`config.mk`:
```
export PLATFORM = ihp-sg13g2
export DESIGN_NAME = sat_counter
export DESIGN_NICKNAME = d
export VERILOG_FILES = /design/src/rtl/sat_counter.sv
export SDC_FILE = /design/constraint.sdc
export NUM_CORES = 1
export LEC_CHECK = 0
export BUFFER_PORTS_ARGS = -buffer_cell sg13g2_buf_2
export CORE_AREA = 17 17 80 83
export CTS_CLUSTER_SIZE = 5
export DETAILED_ROUTE_END_ITERATION = 8
export DIE_AREA = 0 0 97 100
export SETUP_SLACK_MARGIN = 0.02
export SYNTH_ARGS = -nofsm -noshare
export SYNTH_HDL_FRONTEND = slang
export SYNTH_SLANG_ARGS = --single-unit
```
`constraint.sdc`:
```
create_clock -name clk -period 0.8 [get_ports clk]
set_input_delay 0.12 -clock clk [delete_from_list [all_inputs] [get_ports clk]]
set_output_delay 0.12 -clock clk [all_outputs]
set_load 0.01 [all_outputs]
```
`src/rtl/sat_counter.sv`:
```
// sat_counter: WIDTH-bit up counter (clk, reset active-low async, clr sync, inc) holding at all-ones on cnt
module sat_counter #(
  parameter int WIDTH = 8
) (
  input  logic             clk,
  input  logic             reset,
  input  logic             clr,
  input  logic             inc,
  output logic [WIDTH-1:0] cnt
);
  always_ff @(posedge clk or negedge reset)
    if (!reset) cnt <= '0;
    else cnt <= clr ? '0 : (inc && !(&cnt)) ? cnt + 1'b1 : cnt;
endmodule

```
`ihp-sg13g2_excerpts/config.mk`:
```
# Some lines of ihp-sg13g2/config.mk
# A value set with ?= is a default, which the design's own settings replace.
export DONT_USE_CELLS += \
sg13g2_lgcp_1 \
sg13g2_sighold \
sg13g2_slgcp_1 \
sg13g2_dfrbp_2
export IO_PLACER_V ?= Metal2
export IO_PLACER_H ?= Metal3
export MIN_ROUTING_LAYER    ?= Metal2
export MAX_ROUTING_LAYER    ?= Metal5
```
`ihp-sg13g2_excerpts/tech.lef`:
```
# Some lines of ihp-sg13g2/lef/sg13g2_tech.lef
LAYER Metal1
  TYPE ROUTING ;
  DIRECTION HORIZONTAL ;
  PITCH 0.42 ;
  WIDTH 0.16 ;
END Metal1
LAYER Metal2
  TYPE ROUTING ;
  DIRECTION VERTICAL ;
  PITCH 0.48 ;
  WIDTH 0.20 ;
END Metal2
LAYER Metal3
  TYPE ROUTING ;
  DIRECTION HORIZONTAL ;
  PITCH 0.42 ;
  WIDTH 0.20 ;
END Metal3
LAYER Metal4
  TYPE ROUTING ;
  DIRECTION VERTICAL ;
  PITCH 0.48 ;
  WIDTH 0.20 ;
END Metal4
LAYER Metal5
  TYPE ROUTING ;
  DIRECTION HORIZONTAL ;
  PITCH 0.42 ;
  WIDTH 0.20 ;
END Metal5
# Some lines of ihp-sg13g2/lef/sg13g2_stdcell.lef
SITE CoreSite
  CLASS CORE ;
  SIZE 0.48 BY 3.78 ;
END CoreSite
```
`ihp-sg13g2_excerpts/setRC.tcl`:
```
# Some lines of ihp-sg13g2/setRC.tcl
# kohm/um and pF/um, for estimates until the routed wires are extracted.
set_layer_rc -layer Metal2 -resistance 2.53519E-03 -capacitance 1.69121E-04
set_layer_rc -layer Metal3 -resistance 1.54329E-03 -capacitance 1.82832E-04
set_layer_rc -layer Metal4 -resistance 6.31424E-04 -capacitance 1.66454E-04
set_layer_rc -layer Metal5 -resistance 6.84051E-04 -capacitance 8.57431E-05
set_wire_rc -signal -resistance 2.07259E-03 -capacitance 1.73072E-04
set_wire_rc -clock -resistance 2.48603E-03 -capacitance 1.44812E-04
```
`ihp-sg13g2_excerpts/cells.lib`:
```
/* An excerpt, not the whole library; the values are those that the flow read. It holds, for a
   selection of cell families, the type with the most instances after synthesis of the first run. It
   also covers part of the worst setup path after layout of the first run. Some of that path's arcs
   have their delay table, with only the index points near the path's slews and loads. Further
   tables are examples, with their first few index points only. Other cells, attributes and tables
   are omitted. */
/* ihp-sg13g2/lib/sg13g2_stdcell_typ_1p20V_25C.lib */
library (sg13g2_stdcell_typ_1p20V_25C) {
  delay_model : table_lookup;
  capacitive_load_unit (1,pf);
  leakage_power_unit : "1pW";
  time_unit : "1ns";
  voltage_unit : "1V";
  nom_temperature : 25;
  nom_voltage : 1.2;
  operating_conditions (sg13g2_stdcell_typ_1p20V_25C) {
    process : 1;
    temperature : 25;
    voltage : 1.2;
  }
  lu_table_template (TIMING_DELAY_7x7ds1) {
    variable_1 : input_net_transition;
    variable_2 : total_output_net_capacitance;
  }
  power_lut_template (passive_POWER_7x1ds1) {
    variable_1 : input_transition_time;
  }
  cell (sg13g2_a21oi_1) {
    area : 9.072;
    cell_leakage_power : 114.477;
    pin (Y) {
      direction : "output";
      function : "!((A1*A2)+B1)";
    }
    pin (A1) {
      direction : "input";
      capacitance : 0.00301392;
      rise_capacitance : 0.00298592;
      fall_capacitance : 0.00304192;
    }
    pin (A2) {
      direction : "input";
      capacitance : 0.00304949;
      rise_capacitance : 0.00309582;
      fall_capacitance : 0.00300316;
    }
    pin (B1) {
      direction : "input";
      capacitance : 0.00287829;
      rise_capacitance : 0.0029488;
      fall_capacitance : 0.00280779;
    }
  }
  cell (sg13g2_and4_1) {
    area : 14.5152;
    cell_leakage_power : 151.909;
    pin (X) {
      direction : "output";
      function : "(A*B*C*D)";
      timing () {
        related_pin : "D";
        timing_sense : positive_unate;
        timing_type : combinational;
        cell_rise (TIMING_DELAY_7x7ds1) {
          index_1 ("0.0966, 0.174");
          index_2 ("0.001, 0.0234, 0.039");
          values ( \
            "0.167619, 0.250848, 0.296248", \
            "0.188147, 0.272422, 0.317811" \
          );
        }
      }
    }
    pin (A) {
      direction : "input";
      capacitance : 0.00236977;
      rise_capacitance : 0.0023564;
      fall_capacitance : 0.00238314;
    }
    pin (B) {
      direction : "input";
      capacitance : 0.00249579;
      rise_capacitance : 0.00253026;
      fall_capacitance : 0.00246131;
    }
    pin (C) {
      direction : "input";
      capacitance : 0.00249119;
      rise_capacitance : 0.00253497;
      fall_capacitance : 0.00244741;
    }
    pin (D) {
      direction : "input";
      capacitance : 0.00249915;
      rise_capacitance : 0.00255237;
      fall_capacitance : 0.00244592;
    }
  }
  cell (sg13g2_and4_2) {
    area : 16.3296;
    pin (X) {
      direction : "output";
      function : "(A*B*C*D)";
      timing () {
        related_pin : "D";
        timing_sense : positive_unate;
        timing_type : combinational;
        cell_rise (TIMING_DELAY_7x7ds1) {
          index_1 ("0.0186, 0.0966, 0.174");
          index_2 ("0.001, 0.0468");
          values ( \
            "0.16799, 0.266941", \
            "0.1966, 0.295924", \
            "0.218312, 0.318436" \
          );
        }
      }
    }
    pin (A) {
      direction : "input";
      capacitance : 0.00237367;
      rise_capacitance : 0.00236495;
      fall_capacitance : 0.0023824;
    }
    pin (B) {
      direction : "input";
      capacitance : 0.00249258;
      rise_capacitance : 0.00253172;
      fall_capacitance : 0.00245345;
    }
    pin (C) {
      direction : "input";
      capacitance : 0.00249039;
      rise_capacitance : 0.00253879;
      fall_capacitance : 0.00244199;
    }
    pin (D) {
      direction : "input";
      capacitance : 0.0024971;
      rise_capacitance : 0.00255491;
      fall_capacitance : 0.00243929;
    }
  }
  cell (sg13g2_dfrbpq_1) {
    area : 48.9888;
    cell_leakage_power : 510.516;
    pin (Q) {
      direction : "output";
      function : "IQ";
    }
    pin (CLK) {
      direction : "input";
      capacitance : 0.00276968;
      rise_capacitance : 0.00296935;
      fall_capacitance : 0.00253673;
      internal_power () {
        rise_power (passive_POWER_7x1ds1) {
          index_1 ("0.0186, 0.0966, 0.174");
          values ( \
            "0.0110468, 0.0106605, 0.0106869" \
          );
        }
      }
    }
    pin (D) {
      direction : "input";
      capacitance : 0.00141962;
      rise_capacitance : 0.00140953;
      fall_capacitance : 0.00142972;
    }
    pin (RESET_B) {
      direction : "input";
      capacitance : 0.00508666;
      rise_capacitance : 0.00509659;
      fall_capacitance : 0.00507838;
    }
    ff (IQ,IQN) {
      clear : "RESET_B'";
      clocked_on : "CLK";
      next_state : "D";
    }
  }
  cell (sg13g2_dfrbpq_2) {
    area : 50.8032;
    pin (Q) {
      direction : "output";
      function : "IQ";
      timing () {
        related_pin : "CLK";
        timing_sense : non_unate;
        timing_type : rising_edge;
        cell_rise (TIMING_DELAY_7x7ds1) {
          index_1 ("0.0186, 0.0966");
          index_2 ("0.001, 0.0468");
          values ( \
            "0.167479, 0.239245", \
            "0.205028, 0.276785" \
          );
        }
      }
    }
    pin (CLK) {
      direction : "input";
      capacitance : 0.00277906;
      rise_capacitance : 0.00297907;
      fall_capacitance : 0.00254571;
    }
    pin (D) {
      direction : "input";
      capacitance : 0.00142328;
      rise_capacitance : 0.00141333;
      fall_capacitance : 0.00143324;
    }
    pin (RESET_B) {
      direction : "input";
      capacitance : 0.00513072;
      rise_capacitance : 0.00514108;
      fall_capacitance : 0.00512209;
    }
    ff (IQ,IQN) {
      clear : "RESET_B'";
      clocked_on : "CLK";
      next_state : "D";
    }
  }
  cell (sg13g2_nand3_1) {
    area : 9.072;
    cell_leakage_power : 87.1848;
    pin (Y) {
      direction : "output";
      function : "!(A*B*C)";
    }
    pin (A) {
      direction : "input";
      capacitance : 0.00287977;
      rise_capacitance : 0.00291574;
      fall_capacitance : 0.0028438;
    }
    pin (B) {
      direction : "input";
      capacitance : 0.00300949;
      rise_capacitance : 0.00311491;
      fall_capacitance : 0.00290407;
    }
    pin (C) {
      direction : "input";
      capacitance : 0.00297917;
      rise_capacitance : 0.00310025;
      fall_capacitance : 0.00285809;
    }
  }
  cell (sg13g2_nor3_1) {
    area : 9.072;
    cell_leakage_power : 95.0841;
    pin (Y) {
      direction : "output";
      function : "!(A+B+C)";
      timing () {
        related_pin : "C";
        timing_sense : negative_unate;
        timing_type : combinational;
        cell_fall (TIMING_DELAY_7x7ds1) {
          index_1 ("0.0186, 0.0966, 0.174");
          index_2 ("0.001, 0.0234");
          values ( \
            "0.0238641, 0.073307", \
            "0.0474234, 0.119443", \
            "0.0598103, 0.153787" \
          );
        }
      }
    }
    pin (A) {
      direction : "input";
      capacitance : 0.00301098;
      rise_capacitance : 0.00297013;
      fall_capacitance : 0.00305182;
    }
    pin (B) {
      direction : "input";
      capacitance : 0.00302226;
      rise_capacitance : 0.00301265;
      fall_capacitance : 0.00303188;
    }
    pin (C) {
      direction : "input";
      capacitance : 0.00289876;
      rise_capacitance : 0.00297618;
      fall_capacitance : 0.00282134;
    }
  }
}
```
### After elaboration in Yosys (flattened, before gate mapping)

Index checks and enable logic that the tools add are counted.

| storage, ports and cells | value |
|---|---|
| register bits after elaboration | 8 |
| bits in latches | 0 |
| memory bits (writable) | 0 |
| memory bits (read-only) | 0 |
| input bits | 4 |
| output and inout port bits | 8 |
| word-level logic and storage cells | 8 |
| memories | 0 |

| operators by class | value |
|---|---|
| add/sub/neg operators | 1 |
| multipliers | 0 |
| divide/modulo/power cells | 0 |
| order comparisons | 0 |
| equality and inequality tests | 0 |
| shift-type cells | 0 |
| mux-type cells | 2 |
| bitwise logic cells | 0 |
| reductions and logical operators | 4 |

Operators by type and width:

| operator | number |
|---|---|
| two-way mux 8 bit | 2 |
| adder 8 x 1 -> 8 bit, second input constant | 1 |
| AND reduction 8 bit | 1 |
| nonzero test 2 bit | 1 |
| logical AND 1 bit | 1 |
| zero test 1 bit | 1 |

### Depth between registers and ports, before layout

Gate-level depths: netlist of the first run.

| logic depth | value |
|---|---|
| depth in word-level cells | 5 |
| mapped depth | 4 |
| gate-level depth less buffers | 3 |

### Least setup slack after synthesis of the first run

Ideal clock, no wire load.

| timing | value |
|---|---|
| path type | register -> register |
| start point | register cnt[0] |
| end point | register cnt[6] |
| library setup time | 119 ps |
| arrival | 672 ps |
| required time | 681 ps |
| path slack | 9 ps |
| cell stages (with the launch flop) | 5 |
| buffers on the path | 1 |
| period minus slack after synthesis | 791 ps |
| cells stage by stage | dfrbpq_1 -> and4_1 -> buf_8 -> and4_1 -> nor3_1 |

| on the way | value |
|---|---|
| word-level cells in the longest chain between the ends | 4 |
| elaborated cells on any way between the ends | 7 |
| those cells by class | 1 x add/sub; 2 x mux; 4 x reduce/logical |

Ends and longest elaborated chain:

| element | line | source |
|---|---|---|
| start: declaration | 9 | `output logic [WIDTH-1:0] cnt` |
| start signal: assignment | 13 | `else cnt <= clr ? '0 : (inc && !(&cnt)) ? cnt + 1'b1 : cnt;` |
| branches (longest 4 deep; another with adder 8 x 1 -> 8 bit) | n/a |  |

Parallel ways; which one is timed is not known. The select of a mux whose other input is x is not followed.
A chain may end at the register's enable or synchronous reset.

### Worst setup path in the final report of the first run

| timing | value |
|---|---|
| start point | register cnt[0] |
| end point | register cnt[5] |

Same word-level chain as after synthesis.

### The excerpt's cells in the synthesized netlist of the first run

Cells by type:

| cell type | number | total area (µm²) |
|---|---|---|
| a21oi_1 | 9 | 81.6 |
| dfrbpq_1 | 8 | 391.9 |
| nor3_1 | 6 | 54.4 |
| and4_1 | 3 | 43.5 |
| nand3_1 | 3 | 27.2 |
| types not in the excerpt (9) | 15 | 150.6 |
| total | 44 | 749.3 |

### Slew, load and delay along the final worst setup path of the first run

Extracted parasitics: loads include the wires, and delays are computed at the effective capacitance, not at the whole load.

| launch | value |
|---|---|
| path type | register -> register |
| clock arrival at the launching flip-flop | 0.1507 ns |

Arc by arc:

| cell type | timing arc | transitions | wire delay to the input (ns) | slew at the input (ns) | load capacitance (pF) | cell delay (ns) |
|---|---|---|---|---|---|---|
| dfrbpq_2 | CLK -> Q | rise -> rise | 0.0000 | 0.0465 | 0.0187 | 0.2086 |
| and4_2 | D -> X | rise -> rise | 0.0001 | 0.0503 | 0.0327 | 0.2479 |
| and4_1 | D -> X | rise -> rise | 0.0004 | 0.1004 | 0.0044 | 0.1811 |
| nor3_1 | C -> Y | rise -> fall | 0.0000 | 0.0437 | 0.0024 | 0.0351 |

| at the end point | value |
|---|---|
| arrival | 0.8239 ns |
| required time | 0.8470 ns |
| path slack | 0.0231 ns |

==> flow_metrics.env, run 1 <==
export IMPL_run_status="completed"
export IMPL_hold_violations=0
export IMPL_globalplace_congestion=0.4683
export IMPL_hp_class="in2reg"
export IMPL_yosys_cell_types_count=14
export IMPL_track_usage=0.02496
export IMPL_fin_util=0.2447
export IMPL_dp_slack_ps=3.495
export IMPL_cts_tree="done"
export IMPL_fin_crit_sh=0.9712
export IMPL_clkSlewWorstSetupHoldPaths_ps=50
export IMPL_fmax_mhz=1287
export IMPL_power_switching_uw=115.4
export IMPL_hp_start="clr"
export IMPL_clock_sinks=8
export IMPL_wl_per_cell_um=23.18
export IMPL_boundaryPins=12
export IMPL_ys_top_cells_by_area="dfrbpq_1 52%, a21oi_1 11%, nor3_1 7.3%, and4_1 5.8%, and3_1 5.1%"
export IMPL_required_ps=850
export IMPL_largest_register_ffs=8
export IMPL_port_buffers=11
export IMPL_drv_fanout=0
export IMPL_ir_drop_uv=1626
export IMPL_cap_violations=0
export IMPL_clock_path_buffers=2
export IMPL_overflow=0
export IMPL_clock_tree_htree_level_count=1
export IMPL_grt_max_degree=9
export IMPL_regMostFlops="cnt"
export IMPL_synth_most_common_cell="a21oi_1"
export IMPL_swShare=0.1503
export IMPL_hold_ws_ps=135.2
export IMPL_netlist_top_cell_by_area="dfrbpq_1"
export IMPL_drv_slew=0
export IMPL_fp_row_count=16
export IMPL_syn_inst=44
export IMPL_yosys_most_used_dff="dfrbpq_1"
export IMPL_p_clk_frac=0.232
export IMPL_postPlaceCellArea_um2=858.2
export IMPL_grt_pass1_vias=401
export IMPL_path_max_fanout=7
export IMPL_fin_skew_ps=5.686
export IMPL_fp_dieW_um=97
export IMPL_syn_area_um2=749.3
export IMPL_regToRegStartpoint="cnt[0]"
export IMPL_antenna_found_initial=0
export IMPL_fillCellCount=272
export IMPL_p_int_uw=652.1
export IMPL_worst_slew_pin_slew_ps=166.0
export IMPL_rsz0062_at_grt="yes"
export IMPL_grt_first_pass_wirelength_um=2440
export IMPL_reg_top3="cnt (8)"
export IMPL_drtIter0Drc=49
export IMPL_worstPathArrival_ps=820
export IMPL_yosysTopAreaCellShare=0.5230
export IMPL_p_per_area_nw_per_um2=831.3
export IMPL_finalNetCount=70
export IMPL_drcViolationCount=0
export IMPL_antennaDiodeCount=0
export IMPL_yosys_warnings=1
export IMPL_dr_pass1_iters=4
export IMPL_startpoint_type="flop"
export IMPL_routed_via_density=6.092
export IMPL_clock_latency_ps=160
export IMPL_relSlewSlack=0.9338
export IMPL_worstSetupEndpointType="flop"
export IMPL_wl_um=1507
export IMPL_ys_seq_area_frac=0.5230
export IMPL_avgSynthCellArea_um2=17.03
export IMPL_reg2reg_slack_ps=20
export IMPL_power_frac_seq=0.722
export IMPL_areaGrowthSynthToFinish_pct=23.24
export IMPL_core_um2=3774
export IMPL_layout_setup_ws_ps=23.06
export IMPL_ant_nets=0
export IMPL_tapCellCount=0
export IMPL_cts_root_buf="buf_2"
export IMPL_combPwrFrac=0.046
export IMPL_crit_type="reg2reg"
export IMPL_synthTopCellsByCount="9 x a21oi_1, 8 x dfrbpq_1, 6 x nor3_1"
export IMPL_fin_area_um2=923.5
export IMPL_die_area_um2=9700
export IMPL_finalSetupViolCount=0
export IMPL_cts_buffers=3
export IMPL_ctsHoldBuffers=0
export IMPL_start_util=0.1986
export IMPL_drive_gt1_frac=0.3077
export IMPL_dp_hpwl_um=1181
export IMPL_startpoint="cnt[0]"
export IMPL_period_minus_slack_ps=776.9
export IMPL_vias=396
export IMPL_yosys_register_bits=8
export IMPL_p_leak_nw=179.5
export IMPL_die_height_um=100
export IMPL_syn_num_nets=48
## worst max-delay path, stage by stage (launching register included)
cell	delay, ps
dfrbpq_2	210
and4_2	250
and4_1	180
nor3_1	40
## metrics by stage
stage          total power, mW  cells  TNS, ps
2_1_floorplan           0.5705     44        0
5_1_grt                 0.7913     65   -17.65
3_3_place_gp            0.5932     58        0
3_5_place_dp            0.5944     58        0
6_report                0.7677     65        0
4_1_cts                 0.7676     62        0
## power by group through the flow
stage          registers, mW  logic, mW  clock network, mW
5_1_grt                0.554     0.0394              0.198
3_3_place_gp           0.562     0.0315                  0
4_1_cts                0.554     0.0320              0.182
3_5_place_dp           0.563     0.0318                  0
2_1_floorplan          0.564    0.00661                  0
6_report               0.555     0.0349              0.178
## metal layers
metal   routed length (µm)  up-vias  global-route usage
Metal5                   0        -                   0
Metal4                  28        0                   0
Metal2                 660      178             0.05541
Metal3                 818        8             0.04558
Metal1                   -      210                   -
## timing repair
action                                  CTS  global route
pin swaps                                 0             3
setup buffers                             0             3
gates resized for setup                   1             3
endpoints found under the setup margin    2             7
## final timing paths
check	to	depth (start not counted)
min reg2reg	cnt[2]	2
max reg2reg	cnt[5]	3
min in group asynchronous	cnt[5]	1
max in group asynchronous	cnt[0]	1
min	cnt[7]	2
max	cnt[5]	3
## cells in the final DEF, fill, tap and decap left out, drive strengths merged
cell,n
nand3,3
buf,22
nor3,6
nor2,1
nor2b,1
nand2,2
dfrbpq,8
and4,3
inv,2
o21ai,2
a21oi,9
nand4,1
and3,3
and2,2
## kinds of logic after synthesis
kind of cell | count (synthesis) | synth area share
buf+inv | 3 | 0.04600
compound gates | 11 | 0.1332
flops | 8 | 0.5230
simple gates | 22 | 0.2978
## final cells by class
type                    instances  area, µm²  area share
clock buffers                   4      34.47     0.03733
inverters                       2      10.89     0.01179
flip-flops and latches          8      397.4      0.4303
repair buffers                 18      150.6      0.1631
multi-input cells              33      330.2      0.3576
No activity file was read; power rests on OpenSTA's default activity.
==> inputs of run 2 (changes only) <==
- ABC_AREA: not set -> 1
- clock period: 0.8 -> 0.96 ns (I/O delays scaled with it)
==> flow_metrics.env, run 2 <==
export IMPL_worst_slew_pin_slew_ps=135.6
export IMPL_path_common_cell="nand2_2"
export IMPL_avgSynthCellArea_um2=14.32
export IMPL_fin_skew_ps=11.82
export IMPL_wl_per_cell_um=20.00
export IMPL_die_area_um2=9700
export IMPL_p_per_area_nw_per_um2=632.7
export IMPL_cts_tree="done"
export IMPL_areaGrowthSynthToFinish_pct=29.19
export IMPL_antenna_found_initial=0
export IMPL_tapCellCount=0
export IMPL_port_buffers=11
export IMPL_fp_row_count=16
export IMPL_p_leak_nw=171.4
export IMPL_clkSlewWorstSetupHoldPaths_ps=60
export IMPL_yosysTopAreaCellShare=0.4887
export IMPL_fin_crit_sh=0.9936
export IMPL_final_common_cell="buf_2"
export IMPL_path_buf_inv=0
export IMPL_boundaryPins=12
export IMPL_fin_tns_setup_ps=0
export IMPL_grt_max_degree=9
export IMPL_reg2regPathDepth=7
export IMPL_dp_hpwl_um=1243
export IMPL_startpoint_type="flop"
export IMPL_fin_util=0.2745
export IMPL_reg_top3="cnt (8)"
export IMPL_syn_inst=56
export IMPL_fp_dieW_um=97
export IMPL_dp_slack_ps=-35.24
export IMPL_syn_area_um2=802.0
export IMPL_worstPathArrival_ps=1000
export IMPL_yosys_warnings=1
export IMPL_cap_violations=0
export IMPL_fmax_mhz=1048
export IMPL_regToRegStartpoint="cnt[2]"
export IMPL_ys_top_cells_by_area="dfrbpq_1 49%, nand3_1 10%, nand2_1 10%, nand4_1 6.8%, inv_1 5.4%"
export IMPL_drv_fanout=0
export IMPL_cp_slowest_cell="dfrbpq_2"
export IMPL_ant_nets=0
export IMPL_yosys_register_bits=8
export IMPL_r2r_end="cnt[5]"
export IMPL_final_cell_mix="15 x buf_2, 9 x nand3_1, 9 x nand2_1, 9 x buf_1, 8 x inv_1"
export IMPL_path_max_fanout=7
export IMPL_crit_family="simple AND/OR/NAND/NOR gates"
export IMPL_routed_via_density=5.388
export IMPL_drive_gt1_frac=0.3125
export IMPL_grt_pass1_vias=470
export IMPL_vias=431
export IMPL_core_um2=3774
export IMPL_clock_latency_ps=160
export IMPL_grt_first_pass_wirelength_um=2628
export IMPL_die_height_um=100
export IMPL_ir_drop_uv=4860
export IMPL_drcViolationCount=0
export IMPL_synthTopCellsByCount="11 x nand2_1, 9 x nand3_1, 8 x dfrbpq_1, 8 x inv_1, 5 x nand4_1"
export IMPL_slowest_delay_ps=190
export IMPL_startpoint="cnt[2]"
export IMPL_wl_metal4_um=1
export IMPL_ctsHoldBuffers=0
export IMPL_clock_tree_htree_level_count=1
export IMPL_reg2reg_slack_ps=6
export IMPL_critPathCapture="cnt[5]"
export IMPL_ys_seq_area_frac=0.4887
export IMPL_dr_wl_metal3_um=812
export IMPL_run_status="completed"
export IMPL_period_minus_slack_ps=953.9
export IMPL_required_ps=1010
export IMPL_worstPathCellList="nand3_1, nor3_2, nand4_1, nand2_2, nand2_2, nand2_2, nand2_1"
export IMPL_yosys_cell_types_count=13
export IMPL_syn_num_nets=60
export IMPL_finalSetupViolCount=0
export IMPL_regMostFlops="cnt"
export IMPL_globalplace_congestion=0.4772
export IMPL_relSlewSlack=0.9459
export IMPL_overflow=0
export IMPL_largest_register_ffs=8
export IMPL_hold_violations=0
export IMPL_synth_most_common_cell="nand2_1"
export IMPL_drv_slew=0
export IMPL_hp_class="in2reg"
export IMPL_finalNetCount=85
export IMPL_fin_area_um2=1036
export IMPL_clock_sinks=8
export IMPL_cts_root_buf="buf_2"
export IMPL_start_util=0.2125
export IMPL_dr_pass1_iters=2
export IMPL_cts_buffers=3
export IMPL_postPlaceCellArea_um2=974.3
export IMPL_rsz0062_at_grt="yes"
export IMPL_netlist_top_cell_by_area="dfrbpq_1"
export IMPL_track_usage=0.02652
export IMPL_yosys_most_used_dff="dfrbpq_1"
export IMPL_drtIter0Drc=20
export IMPL_worstSetupEndpointType="flop"
export IMPL_wl_um=1600
export IMPL_clock_path_buffers=2
export IMPL_cp_depth=7
export IMPL_antennaDiodeCount=0
export IMPL_crit_type="reg2reg"
export IMPL_top_layer_used="Metal4"
export IMPL_drt_metal2_wl_um=786
export IMPL_layout_setup_ws_ps=6.097
-- run 2: cell types whose count changed in the layout (fill, tap and decap cells not counted), moves of 2 or more --
cell | before | now
inv_1 | 2 | 8
nand3_1 | 3 | 9
and3_1 | 2 | 0
o21ai_1 | 2 | 0
nor3_1 | 6 | 2
nand2_2 | 0 | 4
nand4_1 | 1 | 5
nand2_1 | 2 | 9
and4_1 | 2 | 0
and2_1 | 2 | 0
a21oi_1 | 8 | 4
-- run 2: cell type report --
class,count,area [µm²]
inverters,8,43.55
flip-flops and latches,8,397.4
repair buffers,21,190.5
clock buffers,4,34.47
multi-input cells,39,370.1
fillers,276,2738
-- run 2: per-stage QoR --
step	cells	power, mW	hold WS (ps)
6_report	80	0.6555	115.6
5_1_grt	80	0.6839	116.2
4_1_cts	78	0.6597	114.8
3_5_place_dp	74	0.5162	287.7
3_3_place_gp	74	0.5141	284.0
2_1_floorplan	56	0.4884	196.7
-- run 2: cells by family (layout without fill, tap and decap cells) --
kind of cell	count (synthesis)	count (layout)	share of synthesized area
AO/OA/AOI/OAI	4	4	0.04525
buffers and inverters	9	33	0.06335
XOR/XNOR	2	2	0.03620
flip-flops	8	8	0.4887
AND/OR/NAND/NOR	33	33	0.3665
-- run 2: worst min path at each step --
stage | start | end | slack [ps] | depth (start not counted)
global route | clr | cnt[7] | 120 | 2
finish | clr | cnt[7] | 120 | 2
global placement | clr | cnt[7] | 280 | 2
floorplan | clr | cnt[7] | 200 | 1
detailed placement | clr | cnt[7] | 290 | 2
CTS | clr | cnt[7] | 110 | 2
-- run 2: metal layers --
| layer | vias to the layer above | global-route usage |
|---|---|---|
| Metal2 | 187 | 0.05594 |
| Metal4 | 0 | 0 |
| Metal3 | 2 | 0.05051 |
| Metal1 | 242 | - |
| Metal5 | - | 0 |
-- run 2: repair_timing --
item | CTS | global route
pin swaps | 4 | 1
gates resized for setup | 0 | 4
setup endpoints to repair | 8 | 8
setup buffers | 0 | 2
-- run 2: where the power goes --
group | total (mW) | switching (mW) | internal (mW)
clock | 0.146 | 0.0729 | 0.0734
combinational | 0.0484 | 0.0289 | 0.0194
sequential | 0.461 | 0.00167 | 0.459
==> inputs of run 3 (changes only) <==
--- a/constraint.sdc
+++ b/constraint.sdc
@@ -3,2 +3,2 @@
 set_output_delay 0.144 -clock clk [all_outputs]
-set_load 0.01 [all_outputs]
+set_load 0.005 [all_outputs]
==> flow_metrics.env, run 3 (synthesis results as in run 2) <==
export IMPL_globalplace_congestion=0.4773
export IMPL_core_um2=3774
export IMPL_ant_nets=0
export IMPL_cts_tree="done"
export IMPL_regMostFlops="cnt"
export IMPL_cts_root_buf="buf_2"
export IMPL_clock_latency_ps=160
export IMPL_ir_drop_uv=5786
export IMPL_hold_path_depth=2
export IMPL_startpoint="cnt[2]"
export IMPL_dp_hpwl_um=1288
export IMPL_p_per_area_nw_per_um2=637.7
export IMPL_die_height_um=100
export IMPL_postPlaceCellArea_um2=972.5
export IMPL_reg_top3="cnt (8)"
export IMPL_dr_wl_metal3_um=820
export IMPL_fin_skew_ps=12.95
export IMPL_r2r_end="cnt[0]"
export IMPL_wl_per_cell_um=20.71
export IMPL_drv_slew=0
export IMPL_worstPathArrival_ps=990
export IMPL_hold_ws_ps=116.6
export IMPL_reg2reg_slack_ps=3
export IMPL_p_leak_nw=174.2
export IMPL_port_buffers=11
export IMPL_drive_gt1_frac=0.3590
export IMPL_worstSetupEndpointType="flop"
export IMPL_drt_metal2_wl_um=795
export IMPL_clock_path_buffers=2
export IMPL_areaGrowthSynthToFinish_pct=28.96
export IMPL_drtIter0Drc=31
export IMPL_clkSlewWorstSetupHoldPaths_ps=60
export IMPL_vias=418
export IMPL_grt_max_degree=9
export IMPL_period_minus_slack_ps=956.8
export IMPL_fp_dieW_um=97
export IMPL_wl_metal4_um=0
export IMPL_relSlewSlack=0.9449
export IMPL_antenna_found_initial=0
export IMPL_routed_via_density=5.359
export IMPL_wl_um=1615
export IMPL_hp_class="in2reg"
export IMPL_regArea_um2=395.5
export IMPL_overflow=0
export IMPL_finalPower_uw=659.5
export IMPL_fin_area_um2=1034
export IMPL_cts_buffers=3
export IMPL_clock_sinks=8
export IMPL_hp_start="clr"
export IMPL_cap_violations=0
export IMPL_tapCellCount=0
export IMPL_startpoint_type="flop"
export IMPL_dr_pass1_iters=3
export IMPL_largest_register_ffs=8
export IMPL_finalSetupViolCount=0
export IMPL_final_cell_mix="15 x buf_2, 9 x nand3_1, 7 x inv_1, 7 x nand2_1, 7 x buf_1"
export IMPL_crit_type="reg2reg"
export IMPL_die_area_um2=9700
export IMPL_multi_input_area_um2=382.8
export IMPL_hold_end="cnt[7]"
export IMPL_fin_tns_setup_ps=0
export IMPL_finalNetCount=83
export IMPL_ctsHoldBuffers=0
export IMPL_required_ps=990
export IMPL_boundaryPins=12
export IMPL_fin_crit_sh=0.9967
export IMPL_post_cts_setup_buffers=0
export IMPL_antennaDiodeCount=0
export IMPL_fillCellCount=269
export IMPL_hold_violations=0
export IMPL_rsz0062_at_grt="yes"
export IMPL_drv_fanout=0
export IMPL_final_common_cell="buf_2"
export IMPL_instances_no_fill=78
export IMPL_regToRegStartpoint="cnt[2]"
export IMPL_fp_row_count=16
export IMPL_clock_tree_htree_level_count=1
export IMPL_dpl_cell_count=74
export IMPL_fmax_mhz=1045
export IMPL_track_usage=0.02819
export IMPL_path_max_fanout=5
export IMPL_start_util=0.2125
export IMPL_grt_first_pass_wirelength_um=2815
export IMPL_run_status="completed"
export IMPL_grt_pass1_vias=447
export IMPL_drcViolationCount=0
export IMPL_worst_slew_pin_slew_ps=138.2
export IMPL_reg2regPathDepth=6
[run 3: area by class of cell]
| class | instances | share of cell area |
|---|---|---|
| timing repair buffer | 19 | 0.1702 |
| sequential | 8 | 0.3825 |
| inverter | 8 | 0.04386 |
| multi-input combinational | 39 | 0.3702 |
| clock buffer | 4 | 0.03333 |
[run 3: worst max path at each step]
stage              to  depth (start not counted)  slack, ps
2_1_floorplan  cnt[4]                          7       -120
3_3_place_gp   cnt[6]                          8         -2
3_5_place_dp   cnt[6]                          8         -3
4_1_cts        cnt[0]                          6         -5
5_1_grt        cnt[0]                          6       -100
6_report       cnt[0]                          6          3
[run 3: power by group]
part           total [mW]  switching (mW)  internal (mW)
registers           0.460         0.00173          0.458
logic              0.0480          0.0286         0.0194
clock network       0.151          0.0776         0.0735
total               0.659           0.108          0.551
[run 3: what timing repair did]
action	CTS	global route
pin swaps	0	2
endpoints found under the setup margin	7	8
gates resized for setup	0	8
[run 3: per-stage QoR]
stage,util,setup WS (ps)
detailed placement,0.2577,-2.952
global placement,0.2577,-2.116
global route,0.2740,-102.8
CTS,0.2668,-5.244
floorplan,-,-124.8
finish,0.2740,3.150
[run 3: layer usage]
layer,vias to the layer above,global-route usage,part of all wire
Metal3,0,0.05089,0.51
Metal4,0,0,0
Metal5,-,0,0
Metal2,179,0.06340,0.49
Metal1,239,-,-
[run 3: worst max-delay path, stage by stage, from the launching register on]
cell and delay [ps]:
dfrbpq_1 180, nand3_1 130, nor3_2 120, nand4_1 150, buf_1 150, nand4_1 60
nand2_1 60
